**src/rtl/pn_ctrl_pkg.sv**
```systemverilog
// Shared types and constants for the PN burst DAC controller.
// Holds the FSM states, the LFSR seed/taps and the chip period length.
package pn_ctrl_pkg;

  typedef enum logic [2:0] {
    ST_IDLE  = 3'd0,
    ST_LOAD  = 3'd1,
    ST_WRITE = 3'd2,
    ST_HOLD  = 3'd3,
    ST_DONE  = 3'd4
  } pn_state_e;

  localparam logic [4:0] LFSR_SEED  = 5'b11111;
  localparam int         TAP_HI     = 4;
  localparam int         TAP_LO     = 2;
  localparam logic [4:0] PERIOD_LEN = 5'd31;
  localparam logic [4:0] LAST_CHIP  = PERIOD_LEN - 5'd1;

  // Shift left with feedback into bit 0; the MSB is the PN bit.
  function automatic logic [4:0] lfsr_next(input logic [4:0] s);
    return {s[3:0], s[TAP_HI] ^ s[TAP_LO]};
  endfunction

endpackage

```
**src/rtl/pn_lfsr5.sv**
```systemverilog
// 5-bit maximal-length LFSR; pn_bit is the MSB of the register.
// reseed has priority over step.
module pn_lfsr5
  import pn_ctrl_pkg::*;
(
  input  logic clk,
  input  logic rst,
  input  logic step,
  input  logic reseed,
  output logic pn_bit
);

  logic [4:0] sr_q;
  logic [4:0] sr_d;

  always_comb begin
    sr_d = sr_q;
    if (reseed) begin
      sr_d = LFSR_SEED;
    end else if (step) begin
      sr_d = lfsr_next(sr_q);
    end
  end

  always_ff @(posedge clk) begin
    if (!rst) begin
      sr_q <= LFSR_SEED;
    end else begin
      sr_q <= sr_d;
    end
  end

  assign pn_bit = sr_q[4];

endmodule

```
**src/rtl/pn_burst_ctrl.sv**
```systemverilog
// Drives a parallel DAC with a 31-chip PN sequence: LOAD, WRITE strobe, HOLD with LDAC.
// start is a level sampled only in IDLE; abort wins over everything while busy.
module pn_burst_ctrl
  import pn_ctrl_pkg::*;
#(
  parameter int CODE_W = 16,
  parameter int DIV_W  = 16
) (
  input  logic              clk,
  input  logic              rst,
  input  logic              start,
  input  logic              abort,
  input  logic [DIV_W-1:0]  div,
  input  logic [7:0]        nper,
  input  logic [CODE_W-1:0] code_hi,
  input  logic [CODE_W-1:0] code_lo,
  output logic              busy,
  output logic              done,
  output logic [CODE_W-1:0] dac_data,
  output logic              dac_wr_n,
  output logic              dac_ldac_n,
  output logic [4:0]        chip_idx,
  output pn_state_e         dbg_state
);

  pn_state_e         state_q, state_d;
  logic [DIV_W-1:0]  div_q, div_d;
  logic [7:0]        nper_q, nper_d;
  logic [CODE_W-1:0] hi_q, hi_d, lo_q, lo_d;
  logic [DIV_W-1:0]  hold_q, hold_d;
  logic [4:0]        chip_q, chip_d;
  logic [7:0]        per_q, per_d;
  logic              busy_q, busy_d, done_q, done_d;
  logic [CODE_W-1:0] data_q, data_d;
  logic              wr_n_q, wr_n_d, ldac_n_q, ldac_n_d;
  logic              lfsr_step, lfsr_reseed, pn_bit;
  logic [7:0]        per_inc;

  pn_lfsr5 u_lfsr (
    .clk    (clk),
    .rst    (rst),
    .step   (lfsr_step),
    .reseed (lfsr_reseed),
    .pn_bit (pn_bit)
  );

  assign per_inc = per_q + 8'd1;

  always_comb begin
    state_d     = state_q;
    div_d       = div_q;
    nper_d      = nper_q;
    hi_d        = hi_q;
    lo_d        = lo_q;
    hold_d      = hold_q;
    chip_d      = chip_q;
    per_d       = per_q;
    data_d      = data_q;
    wr_n_d      = 1'b1;
    ldac_n_d    = 1'b1;
    lfsr_step   = 1'b0;
    lfsr_reseed = 1'b0;

    // Abort leaves indices and dac_data as they were; only the strobes drop.
    if (abort && (state_q == ST_LOAD || state_q == ST_WRITE || state_q == ST_HOLD)) begin
      state_d = ST_IDLE;
    end else begin
      case (state_q)
        ST_IDLE: begin
          if (start && !abort) begin
            div_d       = div;
            nper_d      = nper;
            hi_d        = code_hi;
            lo_d        = code_lo;
            chip_d      = 5'd0;
            per_d       = 8'd0;
            lfsr_reseed = 1'b1;
            state_d     = ST_LOAD;
          end
        end
        ST_LOAD: begin
          data_d  = pn_bit ? hi_q : lo_q;
          wr_n_d  = 1'b0;
          state_d = ST_WRITE;
        end
        ST_WRITE: begin
          hold_d   = div_q;
          ldac_n_d = 1'b0;
          state_d  = ST_HOLD;
        end
        ST_HOLD: begin
          if (hold_q != '0) begin
            hold_d = hold_q - DIV_W'(1);
          end else if (chip_q == LAST_CHIP) begin
            chip_d = 5'd0;
            per_d  = per_inc;
            if (nper_q != 8'd0 && per_inc == nper_q) begin
              state_d = ST_DONE;
            end else begin
              lfsr_step = 1'b1;
              state_d   = ST_LOAD;
            end
          end else begin
            chip_d    = chip_q + 5'd1;
            lfsr_step = 1'b1;
            state_d   = ST_LOAD;
          end
        end
        ST_DONE: state_d = ST_IDLE;
        default: state_d = ST_IDLE;
      endcase
    end

    busy_d = (state_d == ST_LOAD) || (state_d == ST_WRITE) || (state_d == ST_HOLD);
    done_d = (state_d == ST_DONE);
  end

  always_ff @(posedge clk) begin
    if (!rst) begin
      state_q  <= ST_IDLE;
      div_q    <= '0;
      nper_q   <= '0;
      hi_q     <= '0;
      lo_q     <= '0;
      hold_q   <= '0;
      chip_q   <= '0;
      per_q    <= '0;
      busy_q   <= 1'b0;
      done_q   <= 1'b0;
      data_q   <= '0;
      wr_n_q   <= 1'b1;
      ldac_n_q <= 1'b1;
    end else begin
      state_q  <= state_d;
      div_q    <= div_d;
      nper_q   <= nper_d;
      hi_q     <= hi_d;
      lo_q     <= lo_d;
      hold_q   <= hold_d;
      chip_q   <= chip_d;
      per_q    <= per_d;
      busy_q   <= busy_d;
      done_q   <= done_d;
      data_q   <= data_d;
      wr_n_q   <= wr_n_d;
      ldac_n_q <= ldac_n_d;
    end
  end

  assign busy       = busy_q;
  assign done       = done_q;
  assign dac_data   = data_q;
  assign dac_wr_n   = wr_n_q;
  assign dac_ldac_n = ldac_n_q;
  assign chip_idx   = chip_q;
  assign dbg_state  = state_q;

endmodule

```
**config.mk**
```make
export PLATFORM = asap7
export DESIGN_NAME = pn_burst_ctrl
export DESIGN_NICKNAME = d
export VERILOG_FILES = /design/src/rtl/pn_ctrl_pkg.sv /design/src/rtl/pn_lfsr5.sv /design/src/rtl/pn_burst_ctrl.sv
export SDC_FILE = /design/constraint.sdc
export NUM_CORES = 1
export LEC_CHECK = 0
export BUFFER_PORTS_ARGS = -buffer_cell BUFx2_ASAP7_75t_R
export CORE_MARGIN = 2.5
export CORE_UTILIZATION = 45
export CORNER = BC
export CTS_CLUSTER_DIAMETER = 50
export CTS_CLUSTER_SIZE = 25
export DETAILED_ROUTE_END_ITERATION = 8
export MAX_ROUTING_LAYER = M5
export PLACE_DENSITY = 0.67
export SETUP_SLACK_MARGIN = 30.0
export SLEW_MARGIN = 20
export SYNTH_ARGS = -nofsm -noshare
export SYNTH_HDL_FRONTEND = slang
export SYNTH_SLANG_ARGS = --single-unit
```
**constraint.sdc**
```tcl
# times in ps, capacitances in fF
create_clock -name clk -period 385 [get_ports clk]
set_input_delay 19.25 -clock clk [delete_from_list [all_inputs] [get_ports clk]]
set_output_delay 19.25 -clock clk [all_outputs]
set_load 2 [all_outputs]
```
==> impl_metrics.yaml <==
clock_tree:
  ctsLongestPathBuffers: 2
  htree_levels: 3
  cts_setup_buffers: 0
  hold_buffers: 103
  clock_sinks: 112
  clk_latency_ps: 51
  cts_resized: 0
  root_buffer: "BUFx4"
  cts_tree: "built"
  cts.reportedPaths.clkPinSlew_ps: 24
  numCtsBuffers: 9
timing:
  finalHoldViolations: 0
  finalCriticalPeriod_ps: 276
  fin_skew_ps: 3.49
  finalSetupViolations: 0
  timing.final.crit_share_pct: 71.6
  fin_ws_ps: 109
  fin_tns_setup_ps: 0
  tightestPinTransition_ps: 165
  rsz0062_at_grt: "false"
  max_slew_margin_pct: 48.4
  clock.fmax_mhz: 3630
  drv_slew: 0
synthesis:
  syn_nets: 644
  synth.most_common_cell: "DFFHQNx1"
  yosys-top-cells-area: "DFFHQNx1 41%, OA211x2 12%, NAND2x1 7.6%, OA21x2 4.7%, AOI211x1 4.0%"
  syn-cell-area_sq_um: 78.7
  ys_ff_latch: 112
  yosys-top-cells-count: "112 x DFFHQNx1, 80 x OA211x2, 68 x NAND2x1"
  synth_cells: 584
  syn_avg_cell_area_sq_um: 0.135
  seq_area_frac_synth_pct: 41.5
  synthFlopType: "DFFHQNx1"
  synth-async-reset-ratio_pct: 0
  yosysTopAreaCellShare_pct: 41.5
  yosys_warnings: 1
  yosysUniqueCellTypes: 37
  synth_top_cell_by_area: "DFFHQNx1"
critical_path:
  path_cells: "AND5x2, AND5x2, AOI211x1, BUFx3, OA211x2, AOI211x1"
  crit_buf_inv: 1
  start_kind: "register"
  cp_top_family: "compound AO/OA/AOI/OAI gates"
  slowest_delay_ps: 54
  worstPathRequired_ps: 426
  endpoint_kind: "register"
  cp_max_fo: 16
  crit_arrival_ps: 317
  crit_path_top_delay_cell: "DFFHQNx1"
  critPathKind: "register to register"
routing:
  m2_length_microns: 657
  dr_wl_m4_microns: 188
  first_pass_iters: 3
  wl_per_cell_microns: 2.05
  m3_length_microns: 815
  drc: 0
  wl_microns: 1740
  vias_per_cell: 6.87
  num_vias: 5845
  antenna_violating_nets_post_route: 0
  drt_iter0_drc: 195
grt:
  grt_start_max_net_pins: 92
  grt_use_m2_pct: 13.2
  track_usage_pct: 8.29
  grt_pass1_vias: 5620
  grtUsagem4_pct: 3.11
  grt_overflow_total: 0
  grt.busiest_layer: "M2"
  use_m3_pct: 12.5
  grt_pass1_wl_microns: 2730
floorplan:
  rows: 48
  fp.dieH_microns: 18.2
  ios: 88
  core-area_sq_um: 171
  die_w_microns: 18.2
  initial_core_util_pct: 46.1
  die_area_sq_um: 332
run_status:
  status: "complete, no violations"
layout:
  nets: 810
  final_area_sq_um: 95.1
  area_delta_synth_final_pct: 20.8
  antenna_cells: 0
  fin_util_pct: 55.7
  final.fill_count: 852
  seq_area_sq_um: 32.7
  drive_above_1_share_pct: 53.0
  multi_input_area_sq_um: 40.2
pwr:
  intPower_uw: 716
  power.switching_uw: 237
  p_comb_share_pct: 16.8
  power_density_nw_per_um2: 10000
  ir_drop_uv: 2950
  power_uw: 953
  p_seq_share_pct: 50.9
  clkPwrFrac_pct: 32.3
  swShare_pct: 24.9
  p_leak_uw: 0.0609
place:
  gp_congestion: 0.582
  dp_hpwl_microns: 1210
  place_ws_ps: 109
  port_buffers: 87
  detailed_place.area_sq_um: 85.2
worst_hold_path:
  hold_class: "primary input to register"
run:
  drv_cap: 0
[final timing paths]
| path | start | endpoint | slack [ps] | cells after the start |
|---|---|---|---|---|
| max | hold_q[0] | hold_q[0] | 109 | 6 |
| min | div[7] | div_q[7] | 4 | 3 |
| max reg2reg | hold_q[0] | hold_q[0] | 109 | 6 |
| min reg2reg | dac_data[11] | dac_data[11] | 41 | 1 |
[cell usage in the layout (no fill, tap or decap), drive strengths merged, types with 19 or more instances in the layout]
cell type,instances
BUF,213
DFFHQN,112
OA211,80
NAND2,68
INV,55
OA21,36
OR2,32
AND3,24
AO21,23
NOR2,19
[cell type report]
type / count / share of cell area (%)
tap: 96 / 2.94
clock buffer: 15 / 2.41
timing repair buffer: 198 / 15.4
clock inverter: 1 / 0.123
sequential: 112 / 34.3
inverter: 54 / 2.48
multi-input combinational: 375 / 42.3
[kinds of logic after synthesis]
| logic type | share of synthesized area [%] |
|---|---|
| and+or+nand+nor | 22.2 |
| AOI/OAI and AO/OA | 26.0 |
| DFF | 41.5 |
| buffers and inverters | 7.43 |
| xor gates and xnor gates | 2.89 |
[state kept, by name (all words and copies together) (netlist names)]
signal / cells
lo_q: 16
dac_data: 16
dac_wr_n: 1
busy: 1
dbg_state: 3
chip_idx: 5
u_lfsr.sr_q: 5
per_q: 8
dac_ldac_n: 1
nper_q: 8
hold_q: 16
hi_q: 16
div_q: 16
[through the flow]
| step | cells | hold slack, ps |
|---|---|---|
| 3_5_place_dp | 732 | 40.0 |
| 3_3_place_gp | 732 | 40.3 |
| 5_1_grt | 851 | 0.00477 |
| 4_1_cts | 851 | 1.55 |
| 2_1_floorplan | 584 | 28.3 |
| 6_report | 851 | 3.57 |
[worst register-to-register path: stages, from the launching register on]
cell and delay, ps:
DFFHQNx1 54, AND5x2 37, AND5x2 37, AOI211x1 52, BUFx3 41, OA211x2 35, AOI211x1 11
[power groups by stage]
stage                     Combinational [uW]  Clock, uW  Sequential (uW)
after floorplan                          111          0              501
after global placement                   136          0              503
after detailed placement                 137          0              503
after CTS                                160        309              486
after global routing                     168        322              487
final                                    160        308              486
[per-layer routing]
metal,part of all wire [%],up-vias
M5,4.5,0
M2,38,3143
M1,-,2359
M4,11,55
M3,47,288
M6,0,0
M7,0,-
(Power assumes the default switching activity.)
